<file path="src/rtl/branch_pkg.sv">
// Shared decode constants, result types and saturating-counter helpers
// for the branch predictor.
package branch_pkg;

    localparam logic [5:0] OP_RTYPE      = 6'b000000;
    localparam logic [5:0] OP_J          = 6'b000010;
    localparam logic [5:0] OP_JAL        = 6'b000011;
    localparam logic [5:0] OP_BEQ        = 6'b000100;
    localparam logic [5:0] OP_BNE        = 6'b000101;
    localparam logic [5:0] FUNCT_SYSCALL = 6'b001100;

    // IF-stage decode result
    typedef struct packed {
        logic branch;
        logic jump;
        logic ecall;
        logic beq;
        logic bne;
    } decode_t;

    // Weakly-not-taken: one below the taken threshold
    function automatic int unsigned ctrInit(input int unsigned w);
        return (32'd1 << (w - 1)) - 32'd1;
    endfunction

    // Saturating increment for a w-bit counter
    function automatic int unsigned ctrInc(input int unsigned v, input int unsigned w);
        return (v == ((32'd1 << w) - 32'd1)) ? v : v + 32'd1;
    endfunction

    // Saturating decrement
    function automatic int unsigned ctrDec(input int unsigned v);
        return (v == 32'd0) ? v : v - 32'd1;
    endfunction

endpackage

</file>
<file path="src/rtl/branch_predict_unit_if.sv">
// IF/EX pipeline-side signal bundle of the branch predictor.
// master = pipeline, slave = predictor.
interface branch_predict_unit_if #(
    parameter int STAT_W = 16
);
    logic              if_valid;
    logic [31:0]       if_pc;
    logic [31:0]       if_instr;
    logic              if_branch;
    logic              if_jump;
    logic              if_ecall;
    logic              if_beq;
    logic              if_bne;
    logic              pred_taken;
    logic [31:0]       pred_target;
    logic              ex_valid;
    logic              ex_branch;
    logic [31:0]       ex_pc;
    logic              ex_pred_taken;
    logic              ex_taken;
    logic [31:0]       ex_target;
    logic              redirect_valid;
    logic [31:0]       redirect_pc;
    logic [STAT_W-1:0] branch_count;
    logic [STAT_W-1:0] mispredict_count;

    modport master (
        output if_valid, if_pc, if_instr,
        output ex_valid, ex_branch, ex_pc, ex_pred_taken, ex_taken, ex_target,
        input  if_branch, if_jump, if_ecall, if_beq, if_bne, pred_taken, pred_target,
        input  redirect_valid, redirect_pc, branch_count, mispredict_count
    );

    modport slave (
        input  if_valid, if_pc, if_instr,
        input  ex_valid, ex_branch, ex_pc, ex_pred_taken, ex_taken, ex_target,
        output if_branch, if_jump, if_ecall, if_beq, if_bne, pred_taken, pred_target,
        output redirect_valid, redirect_pc, branch_count, mispredict_count
    );
endinterface

</file>
<file path="src/rtl/bht_table.sv">
// Branch history table: DEPTH saturating counters, async read of the
// taken bit, synchronous trained write, single-cycle reset of all entries.
module bht_table
    import branch_pkg::*;
#(
    parameter int DEPTH = 64,
    parameter int CTR_W = 2
) (
    input  logic                     clk,
    input  logic                     rst,
    input  logic [$clog2(DEPTH)-1:0] rdIdx,
    output logic                     rdTaken,
    input  logic                     wrEn,
    input  logic [$clog2(DEPTH)-1:0] wrIdx,
    input  logic                     wrTaken
);
    logic [CTR_W-1:0] ctr [DEPTH];

    // Read returns the pre-update value, so a same-cycle write is not visible
    assign rdTaken = ctr[rdIdx][CTR_W-1];

    // Reset every entry to weakly-not-taken, else train the addressed entry
    always_ff @(posedge clk) begin
        if (rst) begin
            for (int i = 0; i < DEPTH; i++)
                ctr[i] <= CTR_W'(ctrInit(CTR_W));
        end else if (wrEn) begin
            ctr[wrIdx] <= wrTaken ? CTR_W'(ctrInc(32'(ctr[wrIdx]), CTR_W))
                                  : CTR_W'(ctrDec(32'(ctr[wrIdx])));
        end
    end
endmodule

</file>
<file path="src/rtl/branch_predict_unit.sv">
// Branch/jump decode and prediction in IF, BHT training, one-cycle
// mispredict redirect and saturating statistics from EX.
module branch_predict_unit
    import branch_pkg::*;
#(
    parameter int BHT_DEPTH = 64,
    parameter int CTR_W     = 2,
    parameter int STAT_W    = 16
) (
    input  logic                 clk,
    input  logic                 rst,
    branch_predict_unit_if.slave bus
);
    localparam int IDX_W = $clog2(BHT_DEPTH);

    decode_t           dec;
    logic [5:0]        opcode;
    logic [5:0]        funct;
    logic [31:0]       pc4;
    logic [31:0]       brTarget;
    logic [31:0]       jTarget;
    logic              bhtTaken;
    logic              predTaken;
    logic [31:0]       predTarget;
    logic              exLive;
    logic              train;
    logic              mispredict;
    logic              redirectValid;
    logic [31:0]       redirectPc;
    logic [STAT_W-1:0] branchCount;
    logic [STAT_W-1:0] mispredictCount;

    assign opcode   = bus.if_instr[31:26];
    assign funct    = bus.if_instr[5:0];
    assign pc4      = bus.if_pc + 32'd4;
    assign brTarget = pc4 + {{14{bus.if_instr[15]}}, bus.if_instr[15:0], 2'b00};
    assign jTarget  = {pc4[31:28], bus.if_instr[25:0], 2'b00};

    // Decode the fetched word; everything stays low without a valid fetch
    always_comb begin
        dec = '0;
        if (bus.if_valid) begin
            dec.beq   = (opcode == OP_BEQ);
            dec.bne   = (opcode == OP_BNE);
            dec.jump  = (opcode == OP_J) || (opcode == OP_JAL);
            dec.ecall = (opcode == OP_RTYPE) && (funct == FUNCT_SYSCALL);
        end
        dec.branch = dec.beq | dec.bne;
    end

    bht_table #(
        .DEPTH (BHT_DEPTH),
        .CTR_W (CTR_W)
    ) uBht (
        .clk     (clk),
        .rst     (rst),
        .rdIdx   (bus.if_pc[IDX_W+1:2]),
        .rdTaken (bhtTaken),
        .wrEn    (train),
        .wrIdx   (bus.ex_pc[IDX_W+1:2]),
        .wrTaken (bus.ex_taken)
    );

    // Next-PC prediction: jumps always taken, branches follow the BHT,
    // syscall and everything else fall through
    always_comb begin
        predTaken  = 1'b0;
        predTarget = pc4;
        if (dec.jump) begin
            predTaken  = 1'b1;
            predTarget = jTarget;
        end else if (dec.branch && bhtTaken) begin
            predTaken  = 1'b1;
            predTarget = brTarget;
        end
    end

    // EX input is wrong-path while a redirect is being issued
    assign exLive     = bus.ex_valid & ~redirectValid;
    assign train      = exLive & bus.ex_branch;
    assign mispredict = exLive & (bus.ex_pred_taken != bus.ex_taken);

    // Redirect register: one-cycle pulse, reset wins over a pending redirect
    always_ff @(posedge clk) begin
        if (rst) begin
            redirectValid <= 1'b0;
            redirectPc    <= '0;
        end else begin
            redirectValid <= mispredict;
            if (mispredict)
                redirectPc <= bus.ex_taken ? bus.ex_target : bus.ex_pc + 32'd4;
        end
    end

    // Saturating statistics over conditional branches only
    always_ff @(posedge clk) begin
        if (rst) begin
            branchCount     <= '0;
            mispredictCount <= '0;
        end else if (train) begin
            if (branchCount != '1)
                branchCount <= branchCount + STAT_W'(1);
            if (mispredict && mispredictCount != '1)
                mispredictCount <= mispredictCount + STAT_W'(1);
        end
    end

    assign bus.if_branch        = dec.branch;
    assign bus.if_jump          = dec.jump;
    assign bus.if_ecall         = dec.ecall;
    assign bus.if_beq           = dec.beq;
    assign bus.if_bne           = dec.bne;
    assign bus.pred_taken       = predTaken;
    assign bus.pred_target      = predTarget;
    assign bus.redirect_valid   = redirectValid;
    assign bus.redirect_pc      = redirectPc;
    assign bus.branch_count     = branchCount;
    assign bus.mispredict_count = mispredictCount;
endmodule
</file>
<file path="src/flat_wrapper.sv">
// flat-port wrapper written by rule: the top's interface ports become plain ports
module branch_predict_unit_flat import branch_pkg::*;
#(
    parameter int BHT_DEPTH = 64,
    parameter int CTR_W     = 2,
    parameter int STAT_W    = 16
)
  (clk, rst, bus_if_valid, bus_if_pc, bus_if_instr, bus_ex_valid, bus_ex_branch, bus_ex_pc, bus_ex_pred_taken, bus_ex_taken, bus_ex_target, bus_if_branch, bus_if_jump, bus_if_ecall, bus_if_beq, bus_if_bne, bus_pred_taken, bus_pred_target, bus_redirect_valid, bus_redirect_pc, bus_branch_count, bus_mispredict_count);
  branch_predict_unit_if #(.STAT_W(STAT_W)) bus_i ();
  input  logic clk;
  input  logic rst;
  input wire logic [$bits(bus_i.if_valid)-1:0] bus_if_valid;
  input wire logic [$bits(bus_i.if_pc)-1:0] bus_if_pc;
  input wire logic [$bits(bus_i.if_instr)-1:0] bus_if_instr;
  input wire logic [$bits(bus_i.ex_valid)-1:0] bus_ex_valid;
  input wire logic [$bits(bus_i.ex_branch)-1:0] bus_ex_branch;
  input wire logic [$bits(bus_i.ex_pc)-1:0] bus_ex_pc;
  input wire logic [$bits(bus_i.ex_pred_taken)-1:0] bus_ex_pred_taken;
  input wire logic [$bits(bus_i.ex_taken)-1:0] bus_ex_taken;
  input wire logic [$bits(bus_i.ex_target)-1:0] bus_ex_target;
  output wire logic [$bits(bus_i.if_branch)-1:0] bus_if_branch;
  output wire logic [$bits(bus_i.if_jump)-1:0] bus_if_jump;
  output wire logic [$bits(bus_i.if_ecall)-1:0] bus_if_ecall;
  output wire logic [$bits(bus_i.if_beq)-1:0] bus_if_beq;
  output wire logic [$bits(bus_i.if_bne)-1:0] bus_if_bne;
  output wire logic [$bits(bus_i.pred_taken)-1:0] bus_pred_taken;
  output wire logic [$bits(bus_i.pred_target)-1:0] bus_pred_target;
  output wire logic [$bits(bus_i.redirect_valid)-1:0] bus_redirect_valid;
  output wire logic [$bits(bus_i.redirect_pc)-1:0] bus_redirect_pc;
  output wire logic [$bits(bus_i.branch_count)-1:0] bus_branch_count;
  output wire logic [$bits(bus_i.mispredict_count)-1:0] bus_mispredict_count;
  assign bus_i.if_valid = bus_if_valid;
  assign bus_i.if_pc = bus_if_pc;
  assign bus_i.if_instr = bus_if_instr;
  assign bus_i.ex_valid = bus_ex_valid;
  assign bus_i.ex_branch = bus_ex_branch;
  assign bus_i.ex_pc = bus_ex_pc;
  assign bus_i.ex_pred_taken = bus_ex_pred_taken;
  assign bus_i.ex_taken = bus_ex_taken;
  assign bus_i.ex_target = bus_ex_target;
  assign bus_if_branch = bus_i.if_branch;
  assign bus_if_jump = bus_i.if_jump;
  assign bus_if_ecall = bus_i.if_ecall;
  assign bus_if_beq = bus_i.if_beq;
  assign bus_if_bne = bus_i.if_bne;
  assign bus_pred_taken = bus_i.pred_taken;
  assign bus_pred_target = bus_i.pred_target;
  assign bus_redirect_valid = bus_i.redirect_valid;
  assign bus_redirect_pc = bus_i.redirect_pc;
  assign bus_branch_count = bus_i.branch_count;
  assign bus_mispredict_count = bus_i.mispredict_count;
  branch_predict_unit #(.BHT_DEPTH(BHT_DEPTH), .CTR_W(CTR_W), .STAT_W(STAT_W)) u_core (.clk(clk), .rst(rst), .bus(bus_i));
endmodule
</file>
<file path="config.mk">
export PLATFORM = ihp-sg13g2
export DESIGN_NAME = branch_predict_unit_flat
export DESIGN_NICKNAME = d
export VERILOG_FILES = /design/src/rtl/branch_pkg.sv /design/src/rtl/branch_predict_unit_if.sv /design/src/rtl/bht_table.sv /design/src/rtl/branch_predict_unit.sv /design/src/flat_wrapper.sv
export SDC_FILE = /design/constraint.sdc
export NUM_CORES = 1
export LEC_CHECK = 0
export ABC_AREA = 1
export BUFFER_PORTS_ARGS = -buffer_cell sg13g2_buf_2
export CORE_UTILIZATION = 60
export CTS_CLUSTER_DIAMETER = 50
export DETAILED_ROUTE_END_ITERATION = 10
export PLACE_DENSITY = 0.86
export SYNTH_ARGS = -nofsm -noshare
export SYNTH_HDL_FRONTEND = slang
export SYNTH_SLANG_ARGS = --single-unit
</file>
<file path="constraint.sdc">
create_clock -name clk -period 11.7 [get_ports clk]
set_input_delay 1.755 -clock clk [delete_from_list [all_inputs] [get_ports clk]]
set_output_delay 1.755 -clock clk [all_outputs]
set_load 0.02 [all_outputs]
</file>
==> results.toml, run 1 <==
[route]
wire_per_inst_um = 24.6
wl_metal3_mm = 23.5
ant_nets = 0
wl_metal2_mm = 27.4
drt_iter0_markers = 1168
vias = 13500
firstDrtPassIters = 5
drc = 0
wl_metal4_mm = 4.65
avgViaCountPerCell = 5.96
drt-total-wl_mm = 55.6

[cts]
hold_buffers = 0
cts-root-buf = "buf_8"
numCtsBuffers = 49
cts_setup_buffers = 0
cts_tree = "done"
cts.clk_slew.worst_paths_ps = 30
clkSinkCount = 193
ctsHtreeMaxLevel = 5
cts_buffer_depth = 3
clk_latency_ps = 370
ctsResizeCount = 0

[critical_path]
cp_num_buf_inv = 2
startpoint = "bus_if_pc[2]"
slowest_stage = "nand3b_1"
path_class = "in2out"
worstReg2RegStart = "u_core.uBht.ctr[48][0]"
worstPathRequired_ps = 9950
slowest_delay_ps = 200
crit_path_end_kind = "output pin"
worstPathMaxFanout = 7
worstPathArrival_ps = 4940
crit_path_frequent_cell = "nand2_2"
critPathLaunchType = "input port"
crit_family = "simple AND/OR/NAND/NOR gates"

[grt]
antenna_found_initial = 0
grt_overflow_total = 0
grt_max_degree = 17
first_global_vias = 12800
grt_pass1_wl_mm = 84.5
grtUsageTotal = 0.134

[timing]
rsz0062_at_grt = "false"
fanout_violations = 1
fin_tns_setup_ps = 0
clock.fmax_ghz = 0.149
clock_skew_ps = 9.70
whs_ps = 294
worstMarginPinSlew_ps = 504
slew_violations = 0
max_slew_margin = 0.799
setup_viol = 0
hold_viol_final = 0
period_share = 0.572
min_period_ps = 6700

[pwr]
p_per_area_nw_per_um2 = 59.5
ir_drop_v = 0.00275
power_leakage_nw = 753

[die]
pin_count = 238
initial_core_util = 0.607
dieArea_um2 = 52700
nWellTaps = 0
die_w_um = 230
coreArea_um2 = 37500
die_h_um = 230
rows = 51

[outcome]
failed_checks = "max-fanout violations"
outcome = "finished with violations"

[layout]
nNetsFinal = 2399
fill_cells = 1776
syn2layout_area_growth_pct = 22.6
drive_gt1_frac = 0.152
n_antenna_cell = 0
multiInputGateArea_um2 = 11100
finalInstanceArea_um2 = 27900
seqCellArea_um2 = 9450

[worst_hold_path]
hold_path_class = "reg2reg"
worstHoldStart = "u_core.uBht.ctr[25][1]"

[placed_design]
place_area_um2 = 26400
place.gp.congestion = 0.526
hpwl_mm = 44.1
port_buffers = 237

[logic_synthesis]
synth.avg_cell_area_um2 = 12.9
synth_area_um2 = 22700
ys_warn_count = 1
synth_seq_cells = 193
netlist_instances = 1758
synth_cell_types = 33
seq_area_frac_synth = 0.416

[run]
drv_cap = 0
-- final timing paths --
check	endpoint	slack [ps]	cells past startpoint
setup reg to reg	u_core.uBht.ctr[47][1]	9370	13
hold / removal	u_core.uBht.ctr[25][1]	290	2
hold reg to reg	u_core.uBht.ctr[25][1]	290	2
setup / recovery	bus_pred_target[31]	5000	31
-- kinds of logic after synthesis --
logic type             count (synthesis)  synth area share
AO/OA/AOI/OAI                        401             0.176
XOR/XNOR                              66            0.0421
buffers and inverters                341            0.0945
flip-flops                           193             0.416
other                                  1          0.000319
AND/OR/NAND/NOR                      756             0.271
-- where the power goes --
part	switching (W)	internal, W	total [W]
Sequential	0.00000364	0.000874	0.000878
Clock	0.000203	0.000406	0.000609
Combinational	0.000111	0.0000590	0.000171
Total	0.000318	0.00134	0.00166
-- area by class of cell --
type / count / area share
flip-flops and latches: 193 / 0.339
clock inverters: 1 / 0.000195
clock buffers: 49 / 0.0540
inverters: 266 / 0.0539
multi-input cells: 1223 / 0.399
repair buffers: 338 / 0.103
tie cells: 193 / 0.0502
-- registers in the layout, summed over array words and instances (netlist names) --
signal	flops
u_core.bus.branch_count	16
u_core.bus.redirect_pc	32
u_core.bus.mispredict_count	16
u_core.bus.redirect_valid	1
u_core.uBht.ctr	128
-- placed cells by master (no fill, tap or decap), types with 98 or more instances in the layout --
| master | count |
|---|---|
| a21oi_1 | 98 |
| a22oi_1 | 148 |
| buf_1 | 101 |
| buf_2 | 237 |
| dfrbpq_1 | 193 |
| inv_1 | 251 |
| nand2_1 | 229 |
| nor2_1 | 247 |
| o21ai_1 | 131 |
| tiehi | 193 |
-- Yosys cell counts, drive strengths merged --
library cell  number  area (µm²)
inv              266        1500
nor2             259        1920
nand2            246        1850
dfrbpq           193        9450
a22oi            148        1610
o21ai            131        1190
a21oi             98         889
nand3             90         816
buf               74         631
xnor2             53         769
nor3              44         414
nor2b             39         397
nand2b            28         254
nand4             20         218
a21o              19         241
and2              19         172
xor2              13         189
a221oi             5        72.6
nand3b             4        50.8
nor4               3        32.7
or2                3        27.2
and3               1        12.7
dlygate4sd2        1        14.5
tiehi              1        7.26
-- stage by stage --
step	worst slack, ps	instances	utilization	power (W)
floorplan	5520	1950	-	0.000989
global placement	5240	2213	0.704	0.00105
detailed placement	5060	2213	0.704	0.00105
CTS	5040	2263	0.744	0.00166
global route	4680	2263	0.744	0.00170
finish	5000	2263	0.744	0.00166
-- worst register-to-register path, delay by kind of cell (launching register included) --
kind	cells	stage delay, ps
and+or+nand+nor	7	1110
AOI/OAI and AO/OA	2	200
buffers and inverters	4	730
DFF	1	170
-- layer usage --
metal	track usage	vias up	part of all wire
Metal5	0	-	0.0012
Metal4	0.00646	9	0.084
Metal3	0.204	698	0.42
Metal2	0.342	6036	0.49
Metal1	-	6740	-
Power figures use the tool's default switching activity.
==> inputs of run 2 (changes only) <==
Settings changed: CORE_UTILIZATION 60 to 58, PLACE_DENSITY 0.86 to 0.83.
Clock period 11.7 ns to 6.7 ns, I/O delays scaled along.
==> run 2 against run 1 <==
The flow still finishes with violations (max-fanout violations). Sequential share of layout area about the same. Setup slack worse by 3600 ps. Highest routed layer unchanged. Via count up 0.51%. Core utilization down 2.5 points. Clock skew down 1.9 ps. Sequential power up 74%. Critical path depth unchanged. Clock-buffer cell count unchanged. Register-to-register slack worse by 5100 ps. Combinational power up 73%.
==> results.toml, run 2 (synthesis gave the netlist of run 1 again) <==
[placed_design]
place.gp.congestion = 0.583
hpwl_mm = 45.0
port_buffers = 237

[critical_path]
worstPathRequired_ps = 5690
worstPathArrival_ps = 4280
slowest_delay_ps = 210
crit_path_frequent_cell = "nand2_2"
critPathLaunchType = "input port"
worstPathMaxFanout = 8
crit_path_end_kind = "output pin"
slowest_stage = "nand3b_1"
path_class = "in2out"

[layout]
seqCellArea_um2 = 9450
largest_reg_flops = 128
final_util = 0.719
drive_gt1_frac = 0.153
n_antenna_cell = 0
final_cell_mix = "inv_1, nor2_1, buf_2, nand2_1"
nNetsFinal = 2397
regMostFlops = "u_core.uBht.ctr"
final_common_cell = "inv_1"
multiInputGateArea_um2 = 11100
fill_cells = 1929
syn2layout_area_growth_pct = 22.5

[route]
wl_metal2_mm = 27.8
avgViaCountPerCell = 5.99
vias = 13600
firstDrtPassIters = 5
ant_nets = 0
drt-total-wl_mm = 56.5
drt_iter0_markers = 1164
wl_metal4_mm = 4.68
drc = 0
wl_metal3_mm = 23.9
wire_per_inst_um = 25.0

[die]
die_w_um = 233
die_h_um = 233
rows = 52
coreArea_um2 = 38800
nWellTaps = 0
dieArea_um2 = 54300
initial_core_util = 0.586
pin_count = 238

[timing]
min_period_ps = 5280
clock_skew_ps = 7.85
fin_tns_setup_ps = 0
worstMarginPinSlew_ps = 457
hold_viol_final = 0
max_slew_margin = 0.818
period_share = 0.789
slew_violations = 0
clock.fmax_ghz = 0.189
setup_viol = 0
fanout_violations = 1
rsz0062_at_grt = "false"

[cts]
numCtsBuffers = 49
clk_latency_ps = 380
clkSinkCount = 193
cts.clk_slew.worst_paths_ps = 30
cts-root-buf = "buf_8"
cts_tree = "done"
hold_buffers = 0
cts_setup_buffers = 0
ctsResizeCount = 0
cts_buffer_depth = 3
ctsHtreeMaxLevel = 5

[grt]
grt_pass1_wl_mm = 87.4
first_global_vias = 13000
grtUsageTotal = 0.135
grt_overflow_total = 0
antenna_found_initial = 0
grt_max_degree = 17

[outcome]
failed_checks = "max-fanout violations"
outcome = "finished with violations"

[worst_hold_path]
hold_path_class = "reg2reg"

[pwr]
power_leakage_nw = 825
ir_drop_v = 0.00447
p_total_w = 0.00289
p_per_area_nw_per_um2 = 104

[run]
drv_cap = 0
## run 2: changes by cell type in the layout (fill, tap and decap cells not counted), sizes merged
cell  change
buf       -2
## run 2: final cells by class
| type | instances | share of cell area |
|---|---|---|
| sequential | 193 | 0.339 |
| inverter | 266 | 0.0539 |
| clock buffer | 49 | 0.0540 |
| tie | 193 | 0.0503 |
| multi-input combinational | 1223 | 0.399 |
| clock inverter | 1 | 0.000195 |
| timing repair buffer | 336 | 0.103 |
## run 2: power by group
| part | total [W] | switching, W | internal (W) |
|---|---|---|---|
| Sequential | 0.00153 | 0.00000636 | 0.00153 |
| Clock | 0.00107 | 0.000356 | 0.000709 |
| Combinational | 0.000296 | 0.000193 | 0.000103 |
## run 2: worst max-delay path, delay by kind of cell
kind / cells / cell delay (ps)
buf+inv: 3 / 290
xor+xnor: 3 / 490
simple gates: 25 / 2510
## run 2: worst paths after layout
kind,from,to,slack (ps),depth (start not counted)
hold reg to reg,u_core.uBht.ctr[28][0],u_core.uBht.ctr[28][0],300,2
setup reg to reg,u_core.uBht.ctr[48][0],u_core.uBht.ctr[23][1],4310,14
setup / recovery,bus_if_pc[4],bus_pred_target[31],1420,31
hold / removal,u_core.uBht.ctr[28][0],u_core.uBht.ctr[28][0],300,2
## run 2: routing by layer
| layer | vias to the layer above | GRT usage | share of wire |
|---|---|---|---|
| Metal1 | 6731 | - | - |
| Metal2 | 6085 | 0.347 | 0.49 |
| Metal3 | 718 | 0.202 | 0.42 |
| Metal4 | 18 | 0.00779 | 0.083 |
| Metal5 | - | 0.000766 | 0.0024 |
## run 2: stage by stage
stage / setup WS [ps] / hold WS, ps / area [µm²] / instances
final: 1420 / 302 / 27900 / 2261
after global routing: 1080 / 321 / 27900 / 2261
after CTS: 1450 / 301 / 27900 / 2261
after detailed placement: 1470 / 293 / 26400 / 2211
after global placement: 1650 / 283 / 26400 / 2211
after floorplan: 2020 / 268 / 24100 / 1950
